$ cat config.mk
export PLATFORM = asap7
export DESIGN_NAME = noc_bridge_vc_tx
export DESIGN_NICKNAME = d
export VERILOG_FILES = /design/src/rtl/noc_bridge_vc_tx.sv
export SDC_FILE = /design/constraint.sdc
export NUM_CORES = 1
export LEC_CHECK = 0
export ABC_AREA = 1
export BUFFER_PORTS_ARGS = -buffer_cell BUFx2_ASAP7_75t_R
export CAP_MARGIN = 20
export CORE_MARGIN = 2.5
export CORE_UTILIZATION = 56
export CORNER = BC
export DETAILED_ROUTE_END_ITERATION = 8
export PLACE_DENSITY = 0.88
export SLEW_MARGIN = 10
export SYNTH_ARGS = -nofsm -noshare
export SYNTH_HDL_FRONTEND = slang
export SYNTH_SLANG_ARGS = --single-unit
$ cat constraint.sdc
# times in ps, capacitances in fF
create_clock -name clk_i -period 1120 [get_ports clk_i]
set_input_delay 56 -clock clk_i [delete_from_list [all_inputs] [get_ports clk_i]]
set_output_delay 56 -clock clk_i [all_outputs]
set_load 0.5 [all_outputs]
$ cat src/rtl/noc_bridge_vc_tx.sv
// noc_bridge_vc_tx: credit-based virtual-channel transmitter for a NoC bridge.
// Three input channels (narrow response, narrow request, wide) share one AXIS
// output. Each channel spends remote credits to send data. Each outgoing beat
// also piggybacks credits for local rx buffer slots that were freed. A beat with
// nothing to send except credits is emitted as a credit-only packet.
//
// Handshake semantics (all valid/ready pairs in this block): a transfer happens
// in a cycle where valid and ready are both high at the rising clock edge. A
// source must hold valid and payload stable until that transfer. The input
// ready_o signals are combinational. They are high only when the output
// register loads and that channel wins arbitration. axis_tvalid_o comes straight
// from the output register and never depends on axis_tready_i.
module noc_bridge_vc_tx #(
  parameter int NumCredNarrowReq = 20,
  parameter int NumCredNarrowRsp = 20,
  parameter int NumCredWide      = 20,
  parameter int NarrowReqW       = 64,
  parameter int NarrowRspW       = 64,
  parameter int WideW            = 128,
  localparam int MaxCredNarrow   = (NumCredNarrowReq > NumCredNarrowRsp) ?
                                   NumCredNarrowReq : NumCredNarrowRsp,
  localparam int MaxCred         = (MaxCredNarrow > NumCredWide) ? MaxCredNarrow : NumCredWide,
  localparam int CredW           = $clog2(MaxCred + 1)
) (
  input  logic                   clk_i,
  input  logic                   rst_i,
  input  logic                   narrow_req_valid_i,
  output logic                   narrow_req_ready_o,
  input  logic [NarrowReqW-1:0]  narrow_req_data_i,
  input  logic                   narrow_rsp_valid_i,
  output logic                   narrow_rsp_ready_o,
  input  logic [NarrowRspW-1:0]  narrow_rsp_data_i,
  input  logic                   wide_valid_i,
  output logic                   wide_ready_o,
  input  logic [WideW-1:0]       wide_data_i,
  input  logic [2:0]             cred_free_i,
  input  logic                   cred_in_valid_i,
  input  logic [1:0]             cred_in_hdr_i,
  input  logic [CredW-1:0]       cred_in_i,
  output logic                   axis_tvalid_o,
  input  logic                   axis_tready_i,
  output logic [2+WideW-1:0]     axis_tdata_o,
  output logic [1+2+CredW-1:0]   axis_tuser_o
);

  localparam int         NumCh   = 3;
  localparam logic [1:0] HdrRsp  = 2'd0;
  localparam logic [1:0] HdrReq  = 2'd1;
  localparam logic [1:0] HdrWide = 2'd2;
  localparam int         TdataW  = 2 + WideW;
  localparam int         TuserW  = 1 + 2 + CredW;

  // Credit limit of a channel, indexed by its header value.
  function automatic logic [CredW-1:0] cred_max(input logic [1:0] ch);
    case (ch)
      HdrRsp:  cred_max = CredW'(NumCredNarrowRsp);
      HdrReq:  cred_max = CredW'(NumCredNarrowReq);
      default: cred_max = CredW'(NumCredWide);
    endcase
  endfunction

  // Channel k positions after ptr in the cyclic order rsp -> req -> wide -> rsp.
  function automatic logic [1:0] rr_step(input logic [1:0] ptr, input int k);
    int t;
    t = int'(ptr) + k;
    if (t >= NumCh) t = t - NumCh;
    return t[1:0];
  endfunction

  // Registered state
  logic [CredW-1:0]  cred_q [NumCh];
  logic [CredW-1:0]  cred_d [NumCh];
  logic [CredW-1:0]  pend_q [NumCh];
  logic [CredW-1:0]  pend_d [NumCh];
  logic              out_valid_q, out_valid_d;
  logic [TdataW-1:0] out_data_q, out_data_d;
  logic [TuserW-1:0] out_user_q, out_user_d;
  logic [1:0]        data_rr_q, data_rr_d;   // last channel granted data
  logic [1:0]        cred_rr_q, cred_rr_d;   // last channel whose credits were piggybacked

  // Combinational helpers
  logic [2:0]        in_valid;
  logic [2:0]        eligible;
  logic [2:0]        pend_nz;
  logic [1:0]        data_win, cred_win, cand;
  logic              data_found, cred_found;
  logic              load_slot, load;
  logic [2:0]        send, piggy;
  logic [WideW-1:0]  win_data;
  logic [CredW-1:0]  credits_out;
  logic [CredW-1:0]  ret_amt, pend_base;
  logic [CredW:0]    cred_sum, pend_sum;
  logic [2:0]        cred_ovf, pend_ovf;

  assign in_valid = {wide_valid_i, narrow_req_valid_i, narrow_rsp_valid_i};

  // Round-robin searches: data over eligible channels, credits over non-zero pending counts.
  always_comb begin
    eligible   = '0;
    pend_nz    = '0;
    data_win   = HdrRsp;
    data_found = 1'b0;
    cred_win   = HdrRsp;
    cred_found = 1'b0;
    cand       = HdrRsp;
    for (int i = 0; i < NumCh; i++) begin
      eligible[i] = in_valid[i] && (cred_q[i] != '0);
      pend_nz[i]  = (pend_q[i] != '0);
    end
    for (int k = 1; k <= NumCh; k++) begin
      cand = rr_step(data_rr_q, k);
      if (!data_found && eligible[cand]) begin
        data_win   = cand;
        data_found = 1'b1;
      end
    end
    for (int k = 1; k <= NumCh; k++) begin
      cand = rr_step(cred_rr_q, k);
      if (!cred_found && pend_nz[cand]) begin
        cred_win   = cand;
        cred_found = 1'b1;
      end
    end
  end

  // Decide whether the output register loads this cycle and who is served.
  always_comb begin
    load_slot = !out_valid_q || axis_tready_i;
    load      = !rst_i && load_slot && (data_found || cred_found);
    send      = '0;
    piggy     = '0;
    if (load && data_found) send[data_win] = 1'b1;
    if (load && cred_found) piggy[cred_win] = 1'b1;
  end

  assign narrow_rsp_ready_o = send[HdrRsp];
  assign narrow_req_ready_o = send[HdrReq];
  assign wide_ready_o       = send[HdrWide];

  // Select the winning payload, zero-extending narrow flits to the wide width.
  always_comb begin
    win_data = '0;
    case (data_win)
      HdrRsp:  win_data = WideW'(narrow_rsp_data_i);
      HdrReq:  win_data = WideW'(narrow_req_data_i);
      HdrWide: win_data = wide_data_i;
      default: win_data = '0;
    endcase
  end

  // Remote credit and pending-return counters: spend/return and free/piggyback, saturating.
  always_comb begin
    ret_amt   = '0;
    pend_base = '0;
    cred_sum  = '0;
    pend_sum  = '0;
    cred_ovf  = '0;
    pend_ovf  = '0;
    for (int i = 0; i < NumCh; i++) begin
      cred_d[i] = cred_q[i];
      pend_d[i] = pend_q[i];
      ret_amt   = (cred_in_valid_i && (cred_in_hdr_i == 2'(i))) ? cred_in_i : '0;
      cred_sum  = {1'b0, cred_q[i]} + {1'b0, ret_amt} - {{CredW{1'b0}}, send[i]};
      if (cred_sum > {1'b0, cred_max(2'(i))}) begin
        cred_d[i]   = cred_max(2'(i));
        cred_ovf[i] = 1'b1;
      end else begin
        cred_d[i] = cred_sum[CredW-1:0];
      end
      pend_base = piggy[i] ? '0 : pend_q[i];
      pend_sum  = {1'b0, pend_base} + {{CredW{1'b0}}, cred_free_i[i]};
      if (pend_sum > {1'b0, cred_max(2'(i))}) begin
        pend_d[i]   = cred_max(2'(i));
        pend_ovf[i] = 1'b1;
      end else begin
        pend_d[i] = pend_sum[CredW-1:0];
      end
    end
  end

  // Next contents of the one-entry output register and the round-robin pointers.
  always_comb begin
    out_valid_d = out_valid_q;
    out_data_d  = out_data_q;
    out_user_d  = out_user_q;
    data_rr_d   = data_rr_q;
    cred_rr_d   = cred_rr_q;
    credits_out = cred_found ? pend_q[cred_win] : '0;
    if (load) begin
      out_valid_d = 1'b1;
      out_data_d  = data_found ? {data_win, win_data} : '0;
      out_user_d  = {data_found, (cred_found ? cred_win : HdrRsp), credits_out};
      if (data_found) data_rr_d = data_win;
      if (cred_found) cred_rr_d = cred_win;
    end else if (out_valid_q && axis_tready_i) begin
      out_valid_d = 1'b0;
    end
  end

  // State registers; reset drops any held packet and restores full remote credit.
  always_ff @(posedge clk_i) begin
    if (rst_i) begin
      for (int i = 0; i < NumCh; i++) begin
        cred_q[i] <= cred_max(2'(i));
        pend_q[i] <= '0;
      end
      out_valid_q <= 1'b0;
      out_data_q  <= '0;
      out_user_q  <= '0;
      data_rr_q   <= HdrWide;
      cred_rr_q   <= HdrWide;
    end else begin
      for (int i = 0; i < NumCh; i++) begin
        cred_q[i] <= cred_d[i];
        pend_q[i] <= pend_d[i];
      end
      out_valid_q <= out_valid_d;
      out_data_q  <= out_data_d;
      out_user_q  <= out_user_d;
      data_rr_q   <= data_rr_d;
      cred_rr_q   <= cred_rr_d;
    end
  end

  // Overflowing credit returns or free pulses mean the link partner broke the protocol.
  always_ff @(posedge clk_i) begin
    if (!rst_i) begin
      a_cred_ovf: assert (cred_ovf == '0);
      a_pend_ovf: assert (pend_ovf == '0);
    end
  end

  assign axis_tvalid_o = out_valid_q;
  assign axis_tdata_o  = out_data_q;
  assign axis_tuser_o  = out_user_q;

endmodule

$ cat asap7_excerpts/config.mk
# Excerpt of asap7/config.mk
# The design's config.mk overrides what is set with ?=.
export DONT_USE_CELLS          = *x1p*_ASAP7* *xp*_ASAP7*
export DONT_USE_CELLS          += SDF* ICG*
export IO_PLACER_H             ?= M4
export IO_PLACER_V             ?= M5
export PLACE_DENSITY ?= 0.60
export MIN_ROUTING_LAYER       ?= M2
export MIN_CLK_ROUTING_LAYER   ?= M4
export MAX_ROUTING_LAYER       ?= M7
$ cat asap7_excerpts/tech.lef
# Excerpt of asap7/lef/asap7_tech_1x_201209.lef
LAYER M2
  TYPE ROUTING ;
  DIRECTION HORIZONTAL ;
  WIDTH 0.018 ;
  PITCH 0.045 0.036 ;
END M2
LAYER M3
  TYPE ROUTING ;
  DIRECTION VERTICAL ;
  PITCH 0.036 ;
  WIDTH 0.018 ;
END M3
LAYER M4
  TYPE ROUTING ;
  DIRECTION HORIZONTAL ;
  PITCH 0.048 ;
  WIDTH 0.024 ;
END M4
LAYER M5
  TYPE ROUTING ;
  DIRECTION VERTICAL ;
  PITCH 0.048 ;
  WIDTH 0.024 ;
END M5
LAYER M6
  TYPE ROUTING ;
  DIRECTION HORIZONTAL ;
  PITCH 0.064 ;
  WIDTH 0.032 ;
END M6
LAYER M7
  TYPE ROUTING ;
  DIRECTION VERTICAL ;
  PITCH 0.064 ;
  WIDTH 0.032 ;
  TYPE ROUTING ;
  DIRECTION VERTICAL ;
END M7
# Excerpt of asap7/lef/asap7sc7p5t_28_R_1x_220121a.lef
SITE asap7sc7p5t
  CLASS CORE ;
  SIZE 0.054 BY 0.270 ;
END asap7sc7p5t
$ cat asap7_excerpts/setRC.tcl
# Excerpt of asap7/setRC.tcl
# Resistance in kohm and capacitance in fF, per um of wire. Final timing uses extracted values instead.
set_layer_rc -layer M2 -resistance 4.62311E-02 -capacitance 1.84542E-01
set_layer_rc -layer M3 -resistance 3.63251E-02 -capacitance 1.53955E-01
set_layer_rc -layer M4 -resistance 2.03083E-02 -capacitance 1.89434E-01
set_layer_rc -layer M5 -resistance 1.93005E-02 -capacitance 1.71593E-01
set_layer_rc -layer M6 -resistance 1.18619E-02 -capacitance 1.76146E-01
set_layer_rc -layer M7 -resistance 1.25311E-02 -capacitance 1.47030E-01
set_wire_rc -signal -resistance 3.23151E-02 -capacitance 1.73323E-01
set_wire_rc -clock -resistance 5.13971E-02 -capacitance 1.44549E-01
$ cat asap7_excerpts/cells.lib
/* Excerpt of the cell library that the flow read, with its values unchanged. It holds, for a
   selection of cell families, the type with the most total area after synthesis of the first run.
   It also covers part of the worst setup path after layout of the first run. Delay tables are given
   for some arcs of that path, cut to the rows and columns near its slews and loads. Where several
   tables fit an arc's edges, the slowest sets its delay; tables that set no delay on this path are
   left out. Units and nominal conditions, the same in each file, are given once. Other cells,
   attributes and tables are omitted. */
/* asap7/lib/NLDM/asap7sc7p5t_AO_RVT_FF_nldm_211120.lib.gz */
library (asap7sc7p5t_AO_RVT_FF_nldm_211120) {
  delay_model : table_lookup;
  capacitive_load_unit (1,ff);
  leakage_power_unit : "1pW";
  time_unit : "1ps";
  voltage_unit : "1V";
  input_threshold_pct_fall : 50;
  input_threshold_pct_rise : 50;
  nom_temperature : 0;
  nom_voltage : 0.77;
  output_threshold_pct_fall : 50;
  output_threshold_pct_rise : 50;
  slew_lower_threshold_pct_fall : 10;
  slew_lower_threshold_pct_rise : 10;
  slew_upper_threshold_pct_fall : 90;
  slew_upper_threshold_pct_rise : 90;
  operating_conditions (PVT_0P77V_0C) {
    process : 1;
    temperature : 0;
    voltage : 0.77;
  }
  cell (AO32x1_ASAP7_75t_R) {
    area : 0.11664;
    leakage_power () {
      value : 81.0493;
    }
    pin (Y) {
      direction : output;
      function : "(A1 * A2 * A3) + (B1 * B2)";
    }
    pin (A1) {
      direction : input;
      capacitance : 0.555933;
      rise_capacitance : 0.551033;
      fall_capacitance : 0.555933;
    }
    pin (A2) {
      direction : input;
      capacitance : 0.469737;
      rise_capacitance : 0.469737;
      fall_capacitance : 0.466388;
    }
    pin (A3) {
      direction : input;
      capacitance : 0.517448;
      rise_capacitance : 0.517448;
      fall_capacitance : 0.513832;
    }
    pin (B1) {
      direction : input;
      capacitance : 0.485909;
      rise_capacitance : 0.485159;
      fall_capacitance : 0.485909;
    }
    pin (B2) {
      direction : input;
      capacitance : 0.443089;
      rise_capacitance : 0.443089;
      fall_capacitance : 0.437955;
    }
  }
}
/* asap7/lib/NLDM/asap7sc7p5t_OA_RVT_FF_nldm_211120.lib.gz */
library (asap7sc7p5t_OA_RVT_FF_nldm_211120) {
  lu_table_template (delay_template_7x7_x1) {
    variable_1 : input_net_transition;
    variable_2 : total_output_net_capacitance;
  }
  cell (OA211x2_ASAP7_75t_R) {
    area : 0.11664;
    pin (Y) {
      direction : output;
      function : "(A1 * B * C) + (A2 * B * C)";
      timing () {
        related_pin : "B";
        timing_sense : positive_unate;
        timing_type : combinational;
        when : "(A1 * !A2 * C)";
        cell_rise (delay_template_7x7_x1) {
          index_1 ("5, 10, 20");
          index_2 ("1.44, 2.88, 5.76");
          values ( \
            "19.9853, 22.859, 27.6357", \
            "21.0047, 23.8775, 28.6563", \
            "23.1398, 26.0131, 30.7879" \
          );
        }
      }
    }
    pin (A1) {
      direction : input;
      capacitance : 0.541166;
      rise_capacitance : 0.536639;
      fall_capacitance : 0.541166;
    }
    pin (A2) {
      direction : input;
      capacitance : 0.570419;
      rise_capacitance : 0.570067;
      fall_capacitance : 0.570419;
    }
    pin (B) {
      direction : input;
      capacitance : 0.437017;
      rise_capacitance : 0.437017;
      fall_capacitance : 0.430291;
    }
    pin (C) {
      direction : input;
      capacitance : 0.447261;
      rise_capacitance : 0.447261;
      fall_capacitance : 0.439142;
    }
  }
}
/* asap7/lib/NLDM/asap7sc7p5t_SIMPLE_RVT_FF_nldm_211120.lib.gz */
library (asap7sc7p5t_SIMPLE_RVT_FF_nldm_250407) {
  lu_table_template (delay_template_7x7) {
    variable_1 : input_net_transition;
    variable_2 : total_output_net_capacitance;
  }
  cell (AND2x2_ASAP7_75t_R) {
    area : 0.08748;
    cell_leakage_power : 91.3895;
    leakage_power () {
      value : 91.3895;
    }
    pin (Y) {
      direction : output;
      function : "(A * B)";
    }
    pin (A) {
      direction : input;
      capacitance : 0.565527;
      rise_capacitance : 0.565527;
      fall_capacitance : 0.554236;
    }
    pin (B) {
      direction : input;
      capacitance : 0.577011;
      rise_capacitance : 0.576139;
      fall_capacitance : 0.577011;
    }
  }
  cell (FAx1_ASAP7_75t_R) {
    area : 0.20412;
    pin (CON) {
      direction : output;
      function : "(!A * !B) + (!A * !CI) + (!B * !CI)";
      timing () {
        related_pin : "CI";
        timing_sense : negative_unate;
        timing_type : combinational;
        when : "(!A * B)";
        cell_rise (delay_template_7x7) {
          index_1 ("10, 20, 40, 80");
          index_2 ("0.72, 1.44, 2.88");
          values ( \
            "14.9002, 18.8075, 26.4331", \
            "17.9819, 21.8717, 29.5052", \
            "23.0376, 27.7676, 35.8551", \
            "29.8491, 36.0523, 46.5197" \
          );
        }
      }
    }
    pin (SN) {
      direction : output;
      function : "(A * B * !CI) + (A * !B * CI) + (!A * B * CI) + (!A * !B * !CI)";
    }
    pin (A) {
      direction : input;
      capacitance : 2.04328;
      rise_capacitance : 2.04328;
      fall_capacitance : 2.0414;
    }
    pin (B) {
      direction : input;
      capacitance : 2.24198;
      rise_capacitance : 2.23871;
      fall_capacitance : 2.24198;
    }
    pin (CI) {
      direction : input;
      capacitance : 1.65129;
      rise_capacitance : 1.64904;
      fall_capacitance : 1.65129;
    }
  }
  cell (NAND3x2_ASAP7_75t_R) {
    area : 0.2916;
    pin (Y) {
      direction : output;
      function : "(!A) + (!B) + (!C)";
      timing () {
        related_pin : "A";
        timing_sense : negative_unate;
        timing_type : combinational;
        cell_rise (delay_template_7x7) {
          index_1 ("40, 80");
          index_2 ("5.76, 11.52");
          values ( \
            "24.2868, 33.3329", \
            "32.5925, 44.3889" \
          );
        }
      }
    }
    pin (A) {
      direction : input;
      capacitance : 2.8911;
      rise_capacitance : 2.88096;
      fall_capacitance : 2.8911;
    }
    pin (B) {
      direction : input;
      capacitance : 2.82094;
      rise_capacitance : 2.82094;
      fall_capacitance : 2.73117;
    }
    pin (C) {
      direction : input;
      capacitance : 2.6173;
      rise_capacitance : 2.6173;
      fall_capacitance : 2.52003;
    }
  }
  cell (NOR2x2_ASAP7_75t_R) {
    area : 0.1458;
    pin (Y) {
      direction : output;
      function : "(!A * !B)";
      timing () {
        related_pin : "A";
        timing_sense : negative_unate;
        timing_type : combinational;
        cell_fall (delay_template_7x7) {
          index_1 ("80, 160, 320");
          index_2 ("11.52, 23.04");
          values ( \
            "39.1611, 55.9979", \
            "51.4539, 73.5418", \
            "67.7089, 96.9505" \
          );
        }
      }
    }
    pin (A) {
      direction : input;
      capacitance : 2.10831;
      rise_capacitance : 2.03878;
      fall_capacitance : 2.10831;
    }
    pin (B) {
      direction : input;
      capacitance : 2.22658;
      rise_capacitance : 2.22658;
      fall_capacitance : 2.22236;
    }
  }
}
/* asap7/lib/NLDM/asap7sc7p5t_SEQ_RVT_FF_nldm_220123.lib */
library (asap7sc7p5t_SEQ_RVT_FF_nldm_220123) {
  cell (DFFHQNx1_ASAP7_75t_R) {
    area : 0.2916;
    leakage_power () {
      value : 150.698;
    }
    pin (QN) {
      direction : output;
      function : "IQN";
    }
    pin (CLK) {
      direction : input;
      capacitance : 0.52201;
      rise_capacitance : 0.517449;
      fall_capacitance : 0.52201;
    }
    pin (D) {
      direction : input;
      capacitance : 0.62135;
      rise_capacitance : 0.62135;
      fall_capacitance : 0.619256;
    }
    ff (IQN,IQNN) {
      clocked_on : "CLK";
      next_state : "!D";
    }
  }
}
## Cells and area after synthesis of the first run, for the excerpt's cell types

Cells by type:

| library cell | number | area of all instances (um^2) |
|---|---|---|
| DFFHQNx1 | 173 | 50.447 |
| AO32x1 | 133 | 15.513 |
| AND2x2 | 158 | 13.822 |
| FAx1 | 5 | 1.021 |
| NAND3x2 | 2 | 0.583 |
| NOR2x2 | 4 | 0.583 |
| OA211x2 | 1 | 0.117 |
| types not in the excerpt (31) | 764 | 64.210 |
| total | 1,240 | 146.296 |

## Slew, load and delay along the final worst setup path of the first run

Extracted parasitics: loads include the wires, and delays are computed at the effective capacitance, not at the whole load.

- Path kind: flip-flop to flip-flop
- Clock arrival at the launching flip-flop: 63.6 ps

Arcs:

| library cell | timing arc | transitions | wire delay to the input (ps) | input transition (ps) | fanout | load (fF) | arc delay (ps) | output arrival (ps) |
|---|---|---|---|---|---|---|---|---|
| DFFHQNx1 | CLK to QN | rise to rise | 0.0 | 15.3 | 5 | 6.25 | 55.6 | 119.2 |
| INVx2 | A to Y | rise to fall | 0.8 | 45.9 | 2 | 3.94 | 15.2 | 135.1 |
| NOR2x2 | B to Y | fall to rise | 0.3 | 20.4 | 5 | 6.39 | 17.1 | 152.5 |
| NOR2x2 | B to Y | rise to fall | 1.2 | 27.4 | 2 | 3.24 | 13.2 | 167.0 |
| NAND2x2 | A to Y | fall to rise | 0.2 | 17.2 | 4 | 5.02 | 16.6 | 183.8 |
| NAND3x1 | B to Y | rise to fall | 0.3 | 25.0 | 2 | 2.91 | 14.3 | 198.4 |
| NOR2x1 | B to Y | fall to rise | 0.5 | 20.6 | 2 | 2.01 | 13.6 | 212.5 |
| AOI21x1 | A2 to Y | rise to fall | 0.3 | 18.3 | 6 | 7.82 | 22.7 | 235.5 |
| BUFx12 | A to Y | fall to fall | 0.5 | 41.1 | 17 | 16.85 | 30.7 | 266.7 |
| INVx2 | A to Y | fall to rise | 4.9 | 22.3 | 70 | 47.23 | 48.4 | 320.1 |
| NOR2x2 | A to Y | rise to fall | 2.7 | 161.9 | 16 | 12.97 | 52.5 | 375.3 |
| NAND3x2 | A to Y | fall to rise | 5.4 | 73.0 | 4 | 6.03 | 31.5 | 412.3 |
| AOI21x1 | A2 to Y | rise to fall | 0.3 | 47.7 | 2 | 3.06 | 17.2 | 429.8 |
| FAx1 | CI to CON | fall to rise | 0.2 | 23.6 | 2 | 1.82 | 24.9 | 454.9 |
| OR4x1 | B to Y | rise to rise | 0.0 | 38.5 | 1 | 0.49 | 16.2 | 471.1 |
| OA211x2 | B to Y | rise to rise | 0.0 | 6.5 | 1 | 1.14 | 19.6 | 490.8 |
| XNOR2x2 | B to Y | rise to fall | 0.1 | 9.6 | 2 | 2.56 | 27.6 | 518.5 |
| INVx1 | A to Y | fall to rise | 0.2 | 11.6 | 2 | 2.49 | 12.0 | 530.6 |
| AOI21x1 | B to Y | rise to fall | 0.2 | 17.9 | 3 | 5.46 | 17.4 | 548.3 |
| NOR3x1 | A to Y | fall to rise | 1.0 | 31.3 | 1 | 1.06 | 12.3 | 561.5 |

- Arrival: 561.6 ps
- Required time: 1,169.8 ps
- Setup slack: 608.2 ps

==> results of run 1 <==
state kept, by name, indices dropped and copies added (netlist names):
signal / cells
cred_rr_q: 2
data_rr_q: 2
pend_q: 15
cred_q: 15
axis_tvalid_o: 1
axis_tdata_o: 130
axis_tuser_o: 8
report_power, final:
group,switching (mW),leakage (nW),internal [mW]
Combinational,0.340,81.1,0.281
Sequential,0.0233,28.1,0.315
Clock,0.123,5.39,0.103
cells by family after synthesis:
family / Yosys count / synth area share (%)
AO/OA/AOI/OAI: 369 / 28.1
AND/OR/NAND/NOR: 347 / 23.2
buffers and inverters: 328 / 11.6
flip-flops: 173 / 34.5
XOR/XNOR: 17 / 1.86
adder cells (fa/ha/maj): 6 / 0.787
routing by layer:
metal  track usage (%)  vias to the layer above  share of wire (%)
M1                   -                     4908                  -
M3                21.9                     1140                 44
M5                6.55                        8                9.4
M6              0.0930                        8              0.086
M7                   0                        -                  0
M4                7.35                      314                 17
M2                23.1                     6693                 30
synth_stat cells:
cell,count
NOR2x2,4
OA22x2,1
XOR2x2,14
OR2x2,1
OA211x2,1
AOI22x1,1
XNOR2x2,3
AOI21x1,31
BUFx6f,1
AND3x1,19
INVx2,8
AO22x1,64
INVx1,238
AND2x4,1
MAJx2,1
AOI211x1,1
FAx1,5
AO32x1,133
NAND3x2,2
OAI22x1,1
OR4x1,1
DFFHQNx1,173
OR3x1,1
OAI21x1,24
AND3x2,1
AND2x2,158
OR5x1,7
INVx3,2
NAND2x2,7
NAND3x1,15
NOR2x1,56
AND5x1,1
AO21x1,95
NAND2x1,52
NOR3x1,14
AND4x1,7
OA21x2,17
BUFx2,79
per-stage QoR:
stage | cells | cell area (µm²) | util [%] | worst slack [ps]
floorplan | 1240 | 146 | - | 716
global placement | 1696 | 174 | 68.0 | 533
detailed placement | 1697 | 175 | 68.1 | 562
CTS | 1729 | 182 | 71.0 | 608
global route | 1731 | 183 | 71.2 | 589
finish | 1731 | 183 | 71.2 | 608
worst min-delay path by stage:
| stage | slack (ps) | depth (start not counted) | endpoint | start |
|---|---|---|---|---|
| floorplan | 45 | 2 | axis_tuser_o[7] | axis_tuser_o[7] |
| global placement | 46 | 2 | axis_tuser_o[7] | axis_tuser_o[7] |
| detailed placement | 46 | 2 | axis_tuser_o[7] | axis_tuser_o[7] |
| CTS | 13 | 3 | axis_tvalid_o | axis_tready_i |
| global route | 12 | 3 | axis_tdata_o[98] | wide_data_i[98] |
| finish | 14 | 3 | axis_tvalid_o | axis_tready_i |
layout make-up:
type | count | area [µm²] | share of cell area [%]
sequential | 173 | 50.4 | 27.6
clock inverter | 15 | 4.16 | 2.28
clock buffer | 17 | 3.37 | 1.84
inverter | 248 | 11.0 | 6.04
timing repair buffer | 421 | 31.2 | 17.1
multi-input combinational | 739 | 78.9 | 43.2
tap | 118 | 3.44 | 1.88
tightest hold or removal path, cell delays in order:
cell,delay [ps]
BUFx2,10
NOR2x1,7
OA21x2,17
==> metrics.md, run 1 <==
| Metric | Value |
|---|---|
| First-pass GRT wire length | 6.75 mm |
| Mapped Avg Cell Area | roughly 0.12 µm² |
| Max incr delay on CP | 56 ps |
| Largest net degree at the start of global routing | 86 |
| Initial Util | 57.1% |
| Total power | between 1 and 1.5 mW |
| Core area | 256 µm² |
| Crit end category | flop |
| Hold_buf cts | 0 |
| Post-synthesis sequential area ratio | 34.5% |
| Leak pwr | about 110 nW |
| Share of cells above drive strength 1 | 41.8% |
| Leading cell type in the layout, fill and taps excluded | BUFx2 |
| Part of the cycle the worst path needs | 45.7% |
| RSZ-0062 raised after global routing | false |
| CTS tree | built |
| Final net count | 1878 |
| Crit path required time | between 1000 and 1500 ps |
| Syn nets | 1518 |
| Worst Hold Class | in -> reg |
| Hold Slack | 14.4 ps |
| Count of different cell masters after synthesis | 38 |
| Max Clk Rate | roughly 2000 MHz |
| R2r endpoint | cred_q[0][1] |
| Pwr/cell area | between 6000 and 7000 nW/µm² |
| Crit path time final | 512 ps |
| Critical path depth in cells | 19 |
| # setup viols final | 0 |
| Max stage delay cell, worst path | DFFHQNx1 |
| Setup TNS | 0 ps |
| Via-to-Cell Ratio | 7.55 |
| M4 routed WL | between 700 and 800 µm |
| DR WL/cell | 2.69 µm |
| Final Slew Violations | 0 |
| Vias in the first global route | 11414 |
| Crit. Startpoint | data_rr_q[1] |
| CTS Buffer Depth | 2 |
| Final hold violations | 0 |
| Critical Path End | cred_q[0][1] |
| Worst-case reg-to-reg path depth | 19 |
| Wirelength, routed | 4.66 mm |
| Crit Reg-Reg Startpoint | data_rr_q[1] |
| Synthesized cell area | approximately 150 µm² |
| CTS Root Cell | BUFx4 |
| Chip width | 21.2 µm |
| Ports | 415 |
| Slew @ Worst Pin | 255 ps |
| Reg clk slew, reported paths | 15 ps |
| CP max FO | 70 |
| Worst relative slew slack | 20.2% |
| Top post-synthesis cells by area | DFFHQNx1 34%, AO32x1 11%, AND2x2 9.4% |
| Buf/Inv on CP | 4 |
| Final GP Congestion | 0.599 |
| DRC viols | 0 |
| HPWL after DPL | 3.68 mm |
| CTS resizes | 0 |
| Routed M3 length | 2.03 mm |
| Worst setup SP type | flop |
| Die area | approximately 450 µm² |
| Post-Syn Instances | 1240 |
| Grt ovf | 0 |
| Clock latency on the worst-skew pair | 65 ps |
| Commonest non-fill, non-tap cells in the layout | 414 x BUFx2, 237 x INVx1, 173 x DFFHQNx1, 158 x AND2x2, 133 x AO32x1 |
| Postcts setup bufs | 0 |
| P&R area growth vs syn | 24.8% |
| Pre-antenna DRT Iters | 4 |
| Synth warnings | 3 |
| Reg-to-reg slack, setup | 608 ps |
| Worst path cell trace | INVx2, NOR2x2, NOR2x2, NAND2x2, NAND3x1, NOR2x1, AOI21x1, BUFx12, INVx2, NOR2x2, NAND3x2, AOI21x1, FAx1, OR4x1, OA211x2, XNOR2x2, INVx1, AOI21x1, NOR3x1 |
| Post-DRT Antenna Nets | 0 |
| N_diodes | 0 |
| Max VDD drop | approximately 2.6 mV |
| Row count | 59 |
| H-tree depth | 4 |
| Most area-hungry cell type in the Yosys netlist | DFFHQNx1 |
| Die Y | approximately 21 µm |
| # port buffers | ~410 |
| Setup Skew | between 5 and 6 ps |
| Max-cap check violation count | 0 |
| Vias after detailed routing | 13071 |
| Fillers | roughly 1300 |
| Synth Register Bits | 173 |
| Data arrival, critical path | approximately 560 ps |
| Clk sinks | 173 |
| Status | finished clean |
| Num CTS Buffers | 17 |
| DRT iter0 DRCs | 369 |
| CP delay by family, top | simple AND/OR/NAND/NOR gates |
| Post-synth top area share | 34.5% |
| Wire length on M2 | 1.40 mm |
| GRT Resource Usage Total | 11.9% |
| WS Path Type | reg -> reg |
Power figures use the tool's default switching activity.
==> run 2, diff against run 1 <==
--- a/config.mk
+++ b/config.mk
@@ -9,10 +9,10 @@
 export BUFFER_PORTS_ARGS = -buffer_cell BUFx2_ASAP7_75t_R
 export CAP_MARGIN = 20
 export CORE_MARGIN = 2.5
-export CORE_UTILIZATION = 56
+export CORE_UTILIZATION = 47
 export CORNER = BC
 export DETAILED_ROUTE_END_ITERATION = 8
-export PLACE_DENSITY = 0.88
+export PLACE_DENSITY = 0.79
 export SLEW_MARGIN = 10
 export SYNTH_ARGS = -nofsm -noshare
 export SYNTH_HDL_FRONTEND = slang
==> constraint.sdc (replaced) <==
# times in ps, capacitances in fF
create_clock -name clk_i -period 455 [get_ports clk_i]
set_input_delay 22.75 -clock clk_i [delete_from_list [all_inputs] [get_ports clk_i]]
set_output_delay 22.75 -clock clk_i [all_outputs]
set_load 0.5 [all_outputs]
==> run 2 against run 1 <==
Net effect:
- critical path depth up 3
- non-clock buffer count grew 278
- largest power group unchanged
- largest cell class unchanged
- fmax grew 20%
- register-to-register slack got worse by 580 ps
==> metrics.md, run 2 (same netlist as run 1, synthesis figures left out) <==
| Metric | Value |
|---|---|
| Setup TNS | 0 ps (unchanged) |
| Max VDD drop | 4.72 mV (was 2.55 mV) |
| CTS resizes | 0 (unchanged) |
| Crit path required time | 513 ps (was 1170 ps) |
| Via-to-Cell Ratio | 7.15 (was 7.55) |
| Worst Hold Class | in -> reg (unchanged) |
| Slew @ Worst Pin | 192 ps (was 255 ps) |
| Crit end category | flop (unchanged) |
| Vias in the first global route | 13373 (was 11414) |
| Final net count | 2156 (was 1878) |
| Ports | 415 (unchanged) |
| WS Path Type | reg -> reg (unchanged) |
| Wire length on M2 | 1.56 mm (was 1.40 mm) |
| M4 routed WL | 776 µm (unchanged) |
| Max Clk Rate | 2340 MHz (was 1950 MHz) |
| Num CTS Buffers | 17 (unchanged) |
| Row count | 64 (was 59) |
| Post-DRT Antenna Nets | 0 (unchanged) |
| H-tree depth | 4 (unchanged) |
| Final GP Congestion | 0.598 (was 0.599) |
| N_diodes | 0 (unchanged) |
| Die area | 513 µm² (was 448 µm²) |
| CTS tree | built (unchanged) |
| Share of cells above drive strength 1 | 50.4% (was 41.8%) |
| Clk sinks | 173 (unchanged) |
| Setup Skew | 5.74 ps (was 5.38 ps) |
| Die Y | 22.6 µm (was 21.2 µm) |
| Final hold violations | 0 (unchanged) |
| CP max FO | 5 (was 70) |
| Routed M3 length | 2.41 mm (was 2.03 mm) |
| Pre-antenna DRT Iters | 4 (unchanged) |
| Vias after detailed routing | 14444 (was 13071) |
| Worst setup SP type | flop (unchanged) |
| Largest register FFs | 130 (unchanged) |
| Commonest non-fill, non-tap cells in the layout | 682 x BUFx2, 237 x INVx1, 173 x DFFHQNx1, 158 x AND2x2, 133 x AO32x1 (was 414 x BUFx2, 237 x INVx1, 173 x DFFHQNx1, 158 x AND2x2, 133 x AO32x1) |
| P&R area growth vs syn | 38.4% (was 24.8%) |
| Chip width | 22.6 µm (was 21.2 µm) |
| Status | finished clean (unchanged) |
| Grt ovf | 0 (unchanged) |
| # port buffers | 414 (unchanged) |
| Final Slew Violations | 0 (unchanged) |
| Data arrival, critical path | 486 ps (was 562 ps) |
| Largest net degree at the start of global routing | 72 (was 86) |
| DRT iter0 DRCs | 420 (was 369) |
| RSZ-0062 raised after global routing | false (unchanged) |
| Post-DP Area | 176 µm² (was 175 µm²) |
| Final Cell Area | 202 µm² (was 183 µm²) |
| Leak pwr | 127 nW (was 115 nW) |
| Wirelength, routed | 5.15 mm (was 4.66 mm) |
| Clock latency on the worst-skew pair | 66 ps (was 65 ps) |
| HPWL after DPL | 3.74 mm (was 3.68 mm) |
| Pwr/cell area | 14900 nW/µm² (was 6500 nW/µm²) |
| Worst relative slew slack | 39.9% (was 20.2%) |
| Part of the cycle the worst path needs | 94.0% (was 45.7%) |
| Fin util | 66.5% (was 71.2%) |
| # setup viols final | 0 (unchanged) |
| CTS Root Cell | BUFx4 (unchanged) |
| Leading cell type in the layout, fill and taps excluded | BUFx2 (unchanged) |
| DRC viols | 0 (unchanged) |
| First-pass GRT wire length | 7.52 mm (was 6.75 mm) |
| Crit path time final | 428 ps (was 512 ps) |
| Fillers | 1421 (was 1284) |
| Core area | 304 µm² (was 256 µm²) |
| DR WL/cell | 2.55 µm (was 2.69 µm) |
| Initial Util | 48.1% (was 57.1%) |
| Max-cap check violation count | 0 (unchanged) |
| Reg clk slew, reported paths | 15 ps (about the same) |
| GRT Resource Usage Total | 11.6% (was 11.9%) |
| CTS Buffer Depth | 2 (unchanged) |
-- run 2: per-stage QoR --
step	std cells	hold slack, ps	total power [mW]	setup WS (ps)
2_1_floorplan	1240	34.7	2.11	51.0
3_3_place_gp	1719	45.6	2.35	32.7
3_5_place_dp	1719	45.9	2.36	24.4
4_1_cts	2019	0.878	3.00	28.2
5_1_grt	2019	0.171	3.10	4.18
6_report	2019	3.31	3.02	27.2
-- run 2: report_power, final --
part	switching, mW	total (mW)	leakage (nW)	internal (mW)
Clock	0.261	0.570	5.53	0.309
Combinational	0.865	1.62	93.0	0.750
Sequential	0.0545	0.832	28.1	0.777
-- run 2: worst max-delay path, cell delays in order, from the launching register on --
cell	delay (ps)
DFFHQNx1	54
INVx2	17
NOR2x2	16
NOR2x2	14
NAND2x2	12
NAND3x1	20
NOR2x1	13
AOI21x1	21
NAND2x2	14
NAND2x1	19
XOR2x2	27
INVx1	8
NAND2x1	10
FAx1	25
INVx1	16
FAx1	26
AND3x1	24
OR3x1	12
AND3x1	18
NOR2x1	11
NAND2x2	19
INVx2	9
NAND2x1	8
-- run 2: layout make-up --
class,count,area (µm²),area share [%]
Timing Repair Buffer,699,51.3,25.4
Multi-Input combinational cell,739,78.9,39.0
Clock buffer,21,4.59,2.27
Tap cell,128,3.73,1.84
Sequential cell,173,50.4,24.9
Clock inverter,11,2.36,1.17
Inverter,248,11.0,5.45
-- run 2: worst paths after layout --
| path | start | end | slack (ps) | cells after the start |
|---|---|---|---|---|
| max | data_rr_q[1] | cred_q[0][7] | 27 | 22 |
| max reg2reg | data_rr_q[1] | cred_q[0][7] | 27 | 22 |
| min | narrow_req_data_i[2] | axis_tdata_o[2] | 3 | 4 |
| min reg2reg | axis_tuser_o[7] | axis_tuser_o[7] | 46 | 2 |
-- run 2: timing repair --
action | CTS | global route
endpoints found under the hold margin | 137 | 0
setup buffers | 0 | 0
hold buffers | 268 | 0
setup endpoints to repair | 0 | 0
-- run 2: routing by layer --
metal	GRT usage [%]	up-vias	share of wire (%)
M7	0	-	0
M6	0	2	0
M5	5.13	4	7.9
M4	5.13	309	15
M3	23.6	1356	47
M2	22.8	7309	30
M1	-	5464	-
